[src/rtl/iter_divider.sv]
// Iterative restoring radix-2 divider, signed or unsigned, one quotient bit per cycle.
// Ports: clk, rst_n (sync, active low), flush, in_valid/in_ready + is_signed/dividend/divisor,
//        out_valid/out_ready + quotient/remainder.
module iter_divider #(
    parameter int WIDTH = 32
) (
    input  logic             clk,
    input  logic             rst_n,
    input  logic             flush,
    input  logic             in_valid,
    output logic             in_ready,
    input  logic             is_signed,
    input  logic [WIDTH-1:0] dividend,
    input  logic [WIDTH-1:0] divisor,
    output logic             out_valid,
    input  logic             out_ready,
    output logic [WIDTH-1:0] quotient,
    output logic [WIDTH-1:0] remainder
);

    localparam int CW = $clog2(WIDTH) + 1;
    localparam logic [WIDTH-1:0] MIN_NEG = {1'b1, {(WIDTH-1){1'b0}}};
    localparam logic [CW-1:0] LAST_STEP = CW'(WIDTH - 1);

    typedef enum logic [2:0] {
        IDLE,
        PREP,
        CALC,
        FIX,
        DONE
    } state_t;

    state_t           state_q, state_d;
    logic [CW-1:0]    cnt_q, cnt_d;
    // a_q: dividend, then its magnitude, then quotient bits shifted in from the LSB
    logic [WIDTH-1:0] a_q, a_d;
    logic [WIDTH-1:0] b_q, b_d;
    logic [WIDTH-1:0] r_q, r_d;
    logic [WIDTH-1:0] quo_q, quo_d;
    logic [WIDTH-1:0] rem_q, rem_d;
    logic             sgn_q, sgn_d;
    logic             qneg_q, qneg_d;
    logic             rneg_q, rneg_d;

    logic [WIDTH:0]   shifted;
    logic [WIDTH:0]   trial;

    assign in_ready  = (state_q == IDLE);
    assign out_valid = (state_q == DONE);
    assign quotient  = quo_q;
    assign remainder = rem_q;

    // r_q < b_q always holds, so the difference fits in WIDTH bits when
    // non-negative and bit WIDTH acts as the borrow otherwise.
    assign shifted = {r_q, a_q[WIDTH-1]};
    assign trial   = shifted - {1'b0, b_q};

    always_comb begin
        state_d = state_q;
        cnt_d   = cnt_q;
        a_d     = a_q;
        b_d     = b_q;
        r_d     = r_q;
        quo_d   = quo_q;
        rem_d   = rem_q;
        sgn_d   = sgn_q;
        qneg_d  = qneg_q;
        rneg_d  = rneg_q;

        case (state_q)
            IDLE: begin
                if (in_valid) begin
                    state_d = PREP;
                    a_d     = dividend;
                    b_d     = divisor;
                    sgn_d   = is_signed;
                end
            end
            PREP: begin
                qneg_d = sgn_q && (a_q[WIDTH-1] ^ b_q[WIDTH-1]);
                rneg_d = sgn_q && a_q[WIDTH-1];
                if (b_q == '0) begin
                    quo_d   = '1;
                    rem_d   = a_q;
                    state_d = DONE;
                end else if (sgn_q && (a_q == MIN_NEG) && (b_q == '1)) begin
                    quo_d   = a_q;
                    rem_d   = '0;
                    state_d = DONE;
                end else begin
                    a_d     = (sgn_q && a_q[WIDTH-1]) ? -a_q : a_q;
                    b_d     = (sgn_q && b_q[WIDTH-1]) ? -b_q : b_q;
                    r_d     = '0;
                    cnt_d   = '0;
                    state_d = CALC;
                end
            end
            CALC: begin
                cnt_d = cnt_q + 1'b1;
                if (!trial[WIDTH]) begin
                    r_d = trial[WIDTH-1:0];
                    a_d = {a_q[WIDTH-2:0], 1'b1};
                end else begin
                    r_d = shifted[WIDTH-1:0];
                    a_d = {a_q[WIDTH-2:0], 1'b0};
                end
                if (cnt_q == LAST_STEP) begin
                    state_d = FIX;
                end
            end
            FIX: begin
                quo_d   = qneg_q ? -a_q : a_q;
                rem_d   = rneg_q ? -r_q : r_q;
                state_d = DONE;
            end
            DONE: begin
                if (out_ready) begin
                    state_d = IDLE;
                end
            end
            default: begin
                state_d = IDLE;
            end
        endcase

        // Abort wins over any handshake in the same cycle.
        if (flush) begin
            state_d = IDLE;
        end
    end

    always_ff @(posedge clk) begin
        if (!rst_n) begin
            state_q <= IDLE;
            cnt_q   <= '0;
            a_q     <= '0;
            b_q     <= '0;
            r_q     <= '0;
            quo_q   <= '0;
            rem_q   <= '0;
            sgn_q   <= 1'b0;
            qneg_q  <= 1'b0;
            rneg_q  <= 1'b0;
        end else begin
            state_q <= state_d;
            cnt_q   <= cnt_d;
            a_q     <= a_d;
            b_q     <= b_d;
            r_q     <= r_d;
            quo_q   <= quo_d;
            rem_q   <= rem_d;
            sgn_q   <= sgn_d;
            qneg_q  <= qneg_d;
            rneg_q  <= rneg_d;
        end
    end

endmodule

[config.mk]
export PLATFORM = asap7
export DESIGN_NAME = iter_divider
export DESIGN_NICKNAME = d
export VERILOG_FILES = /design/src/rtl/iter_divider.sv
export SDC_FILE = /design/constraint.sdc
export NUM_CORES = 1
export LEC_CHECK = 0
export BUFFER_PORTS_ARGS = -buffer_cell BUFx2_ASAP7_75t_R
export CAP_MARGIN = 0
export CORE_MARGIN = 1.2
export CORE_UTILIZATION = 36
export CORNER = WC
export CTS_BUF_LIST = BUFx8_ASAP7_75t_R
export DETAILED_ROUTE_END_ITERATION = 8
export PLACE_DENSITY = 0.54
export SLEW_MARGIN = 20
export SYNTH_ARGS = -nofsm -noshare
export SYNTH_HDL_FRONTEND = slang
export SYNTH_SLANG_ARGS = --single-unit
[constraint.sdc]
# times in ps, capacitances in fF
create_clock -name clk -period 1100 [get_ports clk]
set_input_delay 110 -clock clk [delete_from_list [all_inputs] [get_ports clk]]
set_output_delay 110 -clock clk [all_outputs]
set_load 2 [all_outputs]
**Word-level counts from Yosys, hierarchy flattened**

Cells that the tools add are included.
W data, S select, Z words.

- Add/subtract/negate cells: 5
- Equality and inequality tests: 15
- Multiplexer cells: 32
- Bitwise logic cells: 2
- Reduce and logical (&&, ||, !) cells: 18

Operator list:

| kind | number |
|---|---|
| $mux W32 | 17 |
| $pmux W32 S2 | 4 |
| $neg A32 Y32 | 3 |
| $pmux W32 S3 | 1 |
| $eq A32 B32 Y1 const B | 2 |
| $sub A33 B32 Y33 | 1 |
| $logic_not A32 Y1 | 1 |
| $mux W3 | 5 |
| $pmux W3 S5 | 1 |
| $mux W6 | 2 |
| $ne A2 B2 Y1 const B | 6 |
| $pmux W6 S2 | 1 |
| $reduce_and A5 Y1 | 2 |
| $add A6 B1 Y6 const B | 1 |
| $eq A3 B2 Y1 const B | 2 |
| $eq A6 B5 Y1 const B | 1 |
| $reduce_and A3 Y1 | 2 |
| $reduce_bool A2 Y1 | 3 |
| $logic_and A1 B1 Y1 | 5 |
| $reduce_and A2 Y1 | 2 |
| $eq A3 B1 Y1 const B | 1 |
| $eq A3 B3 Y1 const B | 1 |
| $logic_not A3 Y1 | 1 |
| $ne A3 B3 Y1 const B | 1 |
| 6 further kinds | 6 |

- Register bits after elaboration: 172
- Bits of input ports: 70
- Output and inout port bits: 66
- Word-level logic and storage cells: 82

**Longest topological paths before layout**

Gate-level depths: netlist (run 1).

- Word-level depth: 6
- Depth in mapped cells: 17
- Depth with buffers taken out: 13

**Worst setup path before layout (run 1)**

Ideal clock, no wire load.

- Path kind: register to register
- Start point: register b_q[0]
- End point: register a_q[0]
- Setup time: 28.3 ps
- Data arrival time: 777.0 ps
- Required time: 1071.7 ps
- Slack: 294.7 ps
- Cell stages (with the launch flop): 17
- Buffers on the path: 3
- Period minus slack after synthesis: 805.3 ps
- Cell sequence: DFFHQNx1 > BUFx2 > INVx1 > AND2x2 > FAx1 > MAJx2 > MAJx2 > OA211x2 > AO211x2 > AO21x1 > AOI211x1 > OR2x2 > BUFx2 > BUFx2 > AO22x1 > AND3x1 > OA21x2

- Word-level cells in the longest chain between the ends: 4
- Elaborated cells between the ends (all ways): 9
- Classes of those cells: 1 x add/sub; 3 x eq/ne; 2 x mux; 3 x reduce/logical

Ends and longest elaborated chain:

| element | RTL line | text |
|---|---|---|
| from (decl) | 37 | `logic [WIDTH-1:0] b_q, b_d;` |
| from (signal assigned) | 137 | `b_q <= '0;` |
| from (signal assigned) | 148 | `b_q <= b_d;` |
| branches (longest 4 deep; another with $sub A33 B32 Y33) | n/a |  |
| to (signal assigned) | 136 | `a_q <= '0;` |
| to (signal assigned) | 147 | `a_q <= a_d;` |
| to (decl) | 36 | `logic [WIDTH-1:0] a_q, a_d;` |

Parallel ways; which one is timed is not known.
A chain may end at the register's enable or synchronous reset.

**Worst setup path after layout (run 1)**

- Start point: register b_q[0]
- End point: register quo_q[8], in the netlist quotient[8]

- Word-level cells in the longest chain between the ends: 4
- Elaborated cells between the ends (all ways): 7
- Classes of those cells: 2 x eq/ne; 2 x mux; 3 x reduce/logical

Ends and longest elaborated chain:

| element | RTL line | text |
|---|---|---|
| $eq A32 B32 Y1 | 86 | `end else if (sgn_q && (a_q == MIN_NEG) && (b_q == '1)) begin` |
| $logic_and A1 B1 Y1 | 86 |  |
| $ne A3 B3 Y1 (no line) | n/a |  |
| $reduce_and A2 Y1 (no line) | n/a |  |
| to (signal assigned) | 150 | `quo_q <= quo_d;` |
| to (decl) | 39 | `logic [WIDTH-1:0] quo_q, quo_d;` |

Several ways; a longest one is shown, not always the timed one.

==> results of run 1 <==
==> flip-flops by register name, indices dropped and copies added (netlist names) <==
signal / flops
remainder: 32
qneg_q: 1
sgn_q: 1
r_q: 32
rneg_q: 1
cnt_q: 6
a_q: 32
state_q: 3
quotient: 32
b_q: 32
==> kinds of logic after synthesis <==
family,after synthesis,share of synthesized area
AOI/OAI and AO/OA,545,0.2990
buffers and inverters,429,0.1308
xor gates and xnor gates,138,0.1095
and+or+nand+nor,435,0.1959
adders and majority gates,25,0.01659
DFF,172,0.2482
==> power groups by stage <==
stage / Sequential [mW] / Clock (mW) / Combinational, mW
after floorplan: 0.164 / 0 / 0.0964
after global placement: 0.170 / 0 / 0.101
after detailed placement: 0.170 / 0 / 0.101
after CTS: 0.165 / 0.113 / 0.101
after global routing: 0.166 / 0.117 / 0.106
final: 0.165 / 0.111 / 0.102
==> routing by layer <==
| layer | track usage | vias to the layer above | wire, µm |
|---|---|---|---|
| M1 | - | 5916 | - |
| M2 | 0.2230 | 8612 | 2250 |
| M3 | 0.1787 | 777 | 2486 |
| M4 | 0.02294 | 95 | 409 |
| M5 | 0.02065 | 0 | 107 |
| M6 | 0 | 0 | 0 |
| M7 | 0 | - | 0 |
==> stage by stage <==
stage	cell area, µm²	hold WS, ps	setup slack [ps]
finish	207.5	43.29	174.5
global route	207.5	37.73	148.8
CTS	206.8	41.20	178.6
detailed placement	201.2	101.3	185.8
global placement	200.8	101.7	192.4
floorplan	202.1	102.6	294.7
==> final cells by class <==
type | instances | area share
Inverter | 190 | 0.04005
Tap cell | 174 | 0.02445
Clock buffer | 18 | 0.01518
Timing Repair Buffer | 161 | 0.06134
Sequential cell | 172 | 0.2418
Multi-Input combinational cell | 1143 | 0.6049
Clock inverter | 14 | 0.01223
==> critical path, delay by kind of cell (launching register included) <==
kind,cells,cell delay [ps]
compound gates,2,104
buf+inv,1,84
flops,1,118
simple gates,8,592
==> cells in the final DEF (no fill, tap or decap), drive strengths merged, types with 3 or more instances in the layout <==
master / count
OA21: 49
OR5: 6
MAJ: 24
XNOR2: 130
BUF: 179
OAI21: 13
AO32: 40
CKINVDC: 6
OR2: 20
NOR2: 37
OR4: 5
OAI22: 3
NAND2: 40
AO21: 204
AO222: 14
AND4: 24
AND2: 141
XOR2: 8
AO31: 3
AOI21: 9
OA211: 122
AND5: 12
AND3: 88
AO22: 34
INV: 198
OR3: 59
AO221: 49
DFFHQN: 172
==> path summary, 6_finish.rpt <==
path	endpoint	cells after the start	slack, ps	from
max reg2reg	quotient[8]	11	175	b_q[0]
min reg2reg	quotient[0]	2	101	quotient[0]
max	quotient[8]	11	175	b_q[0]
min	state_q[1]	3	43	flush
==> impl_metrics.csv, run 1 <==
group,metric,value,unit
clocking,cts_resized,0,
worst_setup_path,crit_chain,"AND3x1 -> AND5x1 -> AND2x2 -> AND4x1 -> AND5x1 -> AND4x1 -> OAI21x1 -> BUFx2 -> AND2x4 -> OR3x1 -> OA211x2",
synth,ys.warnings.count,1,
sta,finalCritPeriodShare,0.8413,
synth,syn_inst,1744,
status,status,"finished, final reports clean",
synth,yosysSeqAreaShare,0.2482,
floorplanning,initial_core_util,0.3638,
power,p_per_area,1820,mW/mm²
detailed_routing,totalWireLength,5.255,mm
worst_setup_path,slowest_stage,"DFFHQNx1",
detailed_routing,vias,15400,
power,swShare,0.3115,
detailed_routing,drt-pass1-iter-count,6,
synth,synth_flop_cell,"DFFHQNx1",
layout,diodes,0,
detailed_routing,wl_per_cell,2.807,µm
layout,area_growth,2.662,%
clocking,cts.htree.levels,4,
synth,yosysTopAreaCell,"DFFHQNx1",
synth,yosysUniqueCellTypes,40,
place,gp_congestion,0.5581,
grt,grt_max_degree,103,
layout,final_core_util,0.3735,
clocking,postCtsHoldBufs,0,
floorplanning,core,555.6,µm²
power,p_int,0.2571,mW
clocking,cts_made_buffers,17,
place,hpwlAfterDp,3.842,mm
detailed_routing,ant_nets,0,
worst_setup_path,critPathLaunchType,"flop",
power,seqPwrFrac,0.437,
detailed_routing,drc,0,
sta,tns,0,ps
min_path,min_path_type,"input pin to flop",
synth,synth_top_area_frac,0.2482,
grt,grt_overflow_total,0,
power,power.share.clock,0.294,
worst_setup_path,critPathMaxStageDelay,118,ps
sta,skew,7.967,ps
sta,hold_viol,0,
sta,final.min_clock_period,925.5,ps
floorplanning,die_w,26.09,µm
clocking,clock_tree.root_cell,"BUFx8",
grt,grt_first_pass_wirelength,7.738,mm
clocking,cts_tree,"done",
sta,rsz0062_at_grt,"no",
layout,final_cell_count_no_fill,1872,
layout,multi_input_area,125.5,µm²
synth,synth_seq_cells,172,
place,dp_cells,1838,
worst_setup_path,cp.arrival,1019,ps
worst_setup_path,critPathKind,"flop to flop",
layout,regArea,50.17,µm²
worst_setup_path,worstPathRequired,1193,ps
sta,slew_viol_final,0,
power,total_power,0.3777,mW
sta,tightest_slew,232.8,ps
place,port_buffers,135,
sta,finalSetupViolations,0,
power,ir_drop,0.6249,mV
clocking,clkLatencyLatePin,102,ps
synth,synth_area,202.1,µm²
clocking,clkTransAtPathRegs,27,ps
detailed_routing,viasPerCell,8.226,
floorplanning,dieArea,680.9,µm²
synth,ys_async_sr_fraction,0,
sta,fmax,1.081,GHz
clocking,cts_sinks,172,
synth,syn-num-nets,1815,
synth,syn_avg_cell_area,0.1159,µm²
floorplanning,die_h,26.09,µm
layout,drive_above_1_share,0.4187,
clocking,postCtsSetupBuffers,0,
power,combPwrFrac,0.269,
layout,fillers,2725,
worst_setup_path,endpoint_kind,"flop",
synth,synth_most_common_cell,"AO21x1",
grt,grt_pass1_vias,13360,
floorplanning,rows,87,
layout,final_nets,1756,
synth,ys_top_cells_by_count,"204 x AO21x1, 193 x BUFx2, 190 x INVx1",
synth,synthTopCellsByArea,"DFFHQNx1 25%, XNOR2x2 10%, AO21x1 8.8%, OA211x2 7.0%, BUFx2 7.0%",
job,cap_violations,0,
worst_setup_path,crit_fanout,61,
sta,max-slew-margin-rel,0.2725,
clocking,clockBufferDepth,2,
power,switching_power,0.1176,mW
power,p_leak,2900,nW
grt,grt_use_total,0.09150,
floorplanning,ioPinCount,136,
detailed_routing,drtIter0Drc,401,
No activity file was read; power rests on OpenSTA's default activity.
==> inputs of run 2 (changes only) <==
==> constraint.sdc (replaced) <==
# times in ps, capacitances in fF
create_clock -name clk -period 955 [get_ports clk]
set_input_delay 95.5 -clock clk [delete_from_list [all_inputs] [get_ports clk]]
set_output_delay 95.5 -clock clk [all_outputs]
set_load 2 [all_outputs]
==> run 2 against run 1 <==
Compared with the run above:
- die area stayed put
- flip-flop and latch count stayed put
- clock-buffer cell count stayed put
- worst setup slack worse by 93 ps
- critical path type unchanged
- largest power group unchanged
==> impl_metrics.csv, run 2 (synthesized netlist as in run 1, its figures left out) <==
group,metric,value,unit
sta,tns,0,ps
min_path,min-delay-start,"flush",
floorplanning,die_h,26.09,µm
detailed_routing,wl_per_cell,2.738,µm
sta,fmax,1.145,GHz
worst_setup_path,critPathKind,"flop to flop",
floorplanning,core,555.6,µm²
clocking,clock_tree.root_cell,"BUFx8",
job,cap_violations,0,
clocking,cts.htree.levels,4,
min_path,min_path_type,"input pin to flop",
detailed_routing,ant_nets,0,
clocking,cts_resized,0,
status,status,"finished, final reports clean",
clocking,cts_tree,"done",
clocking,clockBufferDepth,2,
clocking,clkTransAtPathRegs,29,ps
floorplanning,ioPinCount,136,
clocking,cts_made_buffers,17,
place,port_buffers,135,
place,hpwlAfterDp,3.803,mm
place,gp_congestion,0.5549,
sta,skew,8.976,ps
clocking,postCtsHoldBufs,0,
floorplanning,initial_core_util,0.3638,
layout,diodes,0,
worst_setup_path,startpoint,"b_q[0]",
layout,design_area,207.8,µm²
power,p_per_area,2093,mW/mm²
floorplanning,dieArea,680.9,µm²
detailed_routing,vias,15510,
detailed_routing,totalWireLength,5.161,mm
layout,final_core_util,0.3741,
clocking,postCtsSetupBuffers,0,
detailed_routing,viasPerCell,8.230,
grt,grt_first_pass_wirelength,7.659,mm
worst_setup_path,crit_fanout,14,
detailed_routing,drt-pass1-iter-count,4,
floorplanning,rows,87,
clocking,clkLatencyLatePin,102,ps
grt,grt_use_total,0.08984,
grt,grt_pass1_vias,13440,
clocking,cts_sinks,172,
detailed_routing,drtIter0Drc,494,
place,place_ws,92.79,ps
grt,grt_overflow_total,0,
worst_setup_path,worstPathRequired,1037,ps
power,ir_drop,0.7903,mV
layout,final_common_cell,"AO21x1",
sta,tightest_slew,247.1,ps
sta,rsz0062_at_grt,"no",
sta,max-slew-margin-rel,0.2279,
place,place_area,201.9,µm²
sta,finalCritPeriodShare,0.9141,
sta,finalSetupViolations,0,
layout,final_cell_mix,"204 x AO21x1, 191 x INVx1, 171 x DFFHQNx1",
floorplanning,die_w,26.09,µm
grt,grt_max_degree,124,
worst_setup_path,endpoint_kind,"flop",
sta,hold_viol,0,
worst_setup_path,r2r-start,"b_q[0]",
layout,drive_above_1_share,0.4231,
layout,fillers,2747,
worst_setup_path,cp.arrival,955,ps
layout,area_growth,2.835,%
sta,final.min_clock_period,873.0,ps
detailed_routing,drc,0,
layout,final_nets,1769,
worst_setup_path,critPathLaunchType,"flop",
sta,layout_setup_ws,82.00,ps
power,p_leak,2898,nW
sta,slew_viol_final,0,
run 2: changes by cell type in the layout (fill, tap and decap cells not counted), sizes merged:
cell     before  now
BUF         179  192
CKINVDC       6    3
INV         198  201
run 2: worst paths after layout:
kind	slack, ps	cells after the start	end
worst max-delay path	82	13	r_q[25]
worst min-delay path	38	3	state_q[1]
worst max register to register	82	13	r_q[25]
worst min register to register	101	2	quotient[0]
run 2: cell type report:
cell class | instances | area [µm²] | area share
multi-input combinational | 1143 | 125.5 | 0.6039
sequential | 172 | 50.17 | 0.2414
timing repair buffer | 174 | 13.62 | 0.06552
inverter | 190 | 8.311 | 0.03999
tap | 174 | 5.074 | 0.02441
clock buffer | 18 | 3.149 | 0.01515
clock inverter | 14 | 1.997 | 0.009611
run 2: critical path: stages (launching register included):
cell and delay, ps:
DFFHQNx1 115, AND3x1 75, AND5x1 76, AND2x2 49, AND4x1 65, AND5x1 71
AND4x1 70, BUFx2 52, OR2x2 38, OAI21x1 17, BUFx2 70, NOR2x1 75
AND2x2 51, OR3x1 23
run 2: power breakdown:
part	leakage [nW]	internal [mW]	switching (mW)	total, mW
Clock	82.2	0.0570	0.0705	0.128
Sequential	450	0.177	0.0112	0.188
Combinational	2370	0.0636	0.0533	0.119
run 2: routing by layer:
| metal | vias to the layer above | global-route usage | wire [µm] |
|---|---|---|---|
| M7 | - | 0 | 0 |
| M6 | 0 | 0 | 0 |
| M5 | 2 | 0.01740 | 88 |
| M4 | 92 | 0.02453 | 439 |
| M3 | 862 | 0.1714 | 2417 |
| M2 | 8615 | 0.2244 | 2215 |
| M1 | 5942 | - | - |
run 2: stage by stage:
step | hold slack, ps | cells | total power [mW]
final | 37.53 | 1885 | 0.4350
after global routing | 27.43 | 1885 | 0.4484
after CTS | 27.67 | 1883 | 0.4361
after detailed placement | 101.3 | 1851 | 0.3122
after global placement | 101.3 | 1851 | 0.3122
after floorplan | 102.6 | 1744 | 0.2999
==> inputs of run 3 (changes only) <==
==> constraint.sdc (replaced) <==
# times in ps, capacitances in fF
create_clock -name clk -period 1070 [get_ports clk]
set_input_delay 107 -clock clk [delete_from_list [all_inputs] [get_ports clk]]
set_output_delay 107 -clock clk [all_outputs]
set_load 2 [all_outputs]
==> run 3 against run 2 <==
Compared with the run above:
- worst hold slack improved by 4.0 ps
- non-clock buffer count decreased by 14
- flip-flop and latch count unchanged
- critical path depth decreased by 1
- die area unchanged
- critical path type unchanged
- largest cell class unchanged
- largest power group unchanged
==> impl_metrics.csv, run 3 (synthesized netlist as in run 1, its figures left out) <==
group,metric,value,unit
sta,final.min_clock_period,915.8,ps
job,cap_violations,0,
sta,tns,0,ps
detailed_routing,drt-pass1-iter-count,4,
grt,grt_pass1_vias,13580,
detailed_routing,vias,15590,
worst_setup_path,worstPathRequired,1150,ps
sta,hold_viol,0,
worst_setup_path,worst_r2r_endpoint,"b_q[23]",
grt,grt_use_total,0.09137,
sta,slew_viol_final,0,
worst_setup_path,critPathMaxStageDelay,117,ps
power,p_per_area,1890,mW/mm²
sta,fmax,1.092,GHz
worst_setup_path,slowest_stage,"DFFHQNx1",
clocking,clkTransAtPathRegs,28,ps
min_path,whs_path_depth,3,
status,status,"finished, final reports clean",
detailed_routing,totalWireLength,5.258,mm
power,power.share.clock,0.298,
worst_setup_path,regToRegSetupSlack,154,ps
floorplanning,ioPinCount,136,
floorplanning,core,555.6,µm²
power,seqPwrFrac,0.435,
layout,area_growth,2.330,%
power,total_power,0.3909,mW
worst_setup_path,endpoint_kind,"flop",
detailed_routing,drc,0,
sta,tightest_slew,248.2,ps
clocking,postCtsHoldBufs,0,
worst_setup_path,critPathKind,"flop to flop",
layout,final_cell_mix,"204 x AO21x1, 191 x INVx1, 171 x DFFHQNx1",
clocking,cts.htree.levels,4,
clocking,cts_tree,"done",
min_path,min_path_type,"input pin to flop",
floorplanning,die_h,26.09,µm
layout,fillers,2763,
worst_setup_path,crit_buf_inv,1,
power,p_leak,2886,nW
clocking,clkLatencyLatePin,102,ps
sta,finalSetupViolations,0,
worst_setup_path,cp_top_family,"simple AND/OR/NAND/NOR gates",
sta,skew,7.183,ps
worst_setup_path,rr_worst_depth,12,
sta,finalCritPeriodShare,0.8559,
worst_setup_path,critPathLaunchType,"flop",
clocking,cts_made_buffers,17,
sta,whs,41.48,ps
detailed_routing,drtIter0Drc,404,
sta,rsz0062_at_grt,"no",
floorplanning,die_w,26.09,µm
floorplanning,dieArea,680.9,µm²
detailed_routing,ant_nets,0,
sta,max-slew-margin-rel,0.2245,
worst_setup_path,cp.arrival,996,ps
place,port_buffers,135,
layout,final_common_cell,"AO21x1",
clocking,clock_tree.root_cell,"BUFx8",
place,hpwlAfterDp,3.830,mm
layout,drive_above_1_share,0.4184,
power,swShare,0.3098,
power,p_int,0.2669,mW
grt,grt_first_pass_wirelength,7.761,mm
min_path,min_to,"state_q[1]",
detailed_routing,viasPerCell,8.333,
worst_setup_path,r2r-start,"b_q[0]",
power,combPwrFrac,0.267,
layout,diodes,0,
power,switching_power,0.1211,mW
power,ir_drop,0.5923,mV
floorplanning,initial_core_util,0.3638,
floorplanning,rows,87,
worst_setup_path,crit_fanout,29,
min_path,min-delay-start,"flush",
grt,grt_max_degree,104,
clocking,cts_sinks,172,
clocking,postCtsSetupBuffers,0,
place,gp_congestion,0.5628,
grt,grt_overflow_total,0,
clocking,clockBufferDepth,2,
detailed_routing,wl_per_cell,2.810,µm
clocking,cts_resized,0,
worst_setup_path,crit_chain,"AND3x1 -> AND5x1 -> AND2x2 -> AND4x1 -> AND5x1 -> AND4x1 -> OAI21x1 -> NAND2x1 -> BUFx2 -> AO21x1 -> AO32x1 -> AND2x2",
layout,final_nets,1755,
-- run 3: how the worst max path moves through the flow --
stage                     startpoint      end  slack (ps)  depth (start not counted)
after floorplan               b_q[0]   a_q[0]         265                         16
after CTS                     b_q[0]   a_q[0]         156                         11
after global placement        b_q[0]   a_q[0]         162                         11
final                         b_q[0]  b_q[23]         154                         12
after detailed placement      b_q[0]   a_q[0]         158                         11
after global routing          b_q[0]  r_q[20]         122                         14
-- run 3: area by class of cell --
type,instances,area (µm²),area share
Clock buffer,19,3.324,0.01607
Clock inverter,13,1.954,0.009447
Inverter,190,8.311,0.04018
Multi-Input combinational cell,1143,125.5,0.6069
Sequential cell,172,50.17,0.2426
Tap cell,174,5.074,0.02453
Timing Repair Buffer,160,12.47,0.06028
-- run 3: layer usage --
| metal | track usage | up-vias | routed length, µm |
|---|---|---|---|
| M3 | 0.1779 | 874 | 2463 |
| M4 | 0.02396 | 108 | 439 |
| M7 | 0 | - | 0 |
| M1 | - | 5914 | - |
| M6 | 0 | 0 | 0 |
| M2 | 0.2253 | 8693 | 2250 |
| M5 | 0.01728 | 2 | 104 |
-- run 3: power by group through the flow --
stage	Clock (mW)	Combinational, mW	Sequential, mW
floorplan	0	0.0990	0.169
global placement	0	0.103	0.175
detailed placement	0	0.103	0.175
CTS	0.119	0.103	0.170
global route	0.123	0.109	0.171
finish	0.117	0.104	0.170
-- run 3: worst min-delay path: cells and delay by family --
kind,cells,cell delay [ps]
buffers and inverters,2,33
and+or+nand+nor,1,24
-- run 3: stage by stage --
step           setup slack (ps)  area, µm²  cells    util
2_1_floorplan             264.7      202.1   1744       -
3_3_place_gp              162.5      200.8   1836  0.3614
3_5_place_dp              157.8      200.8   1836  0.3614
4_1_cts                   155.5      206.1   1868  0.3709
5_1_grt                   121.5      206.8   1871  0.3723
6_report                  154.2      206.8   1871  0.3723
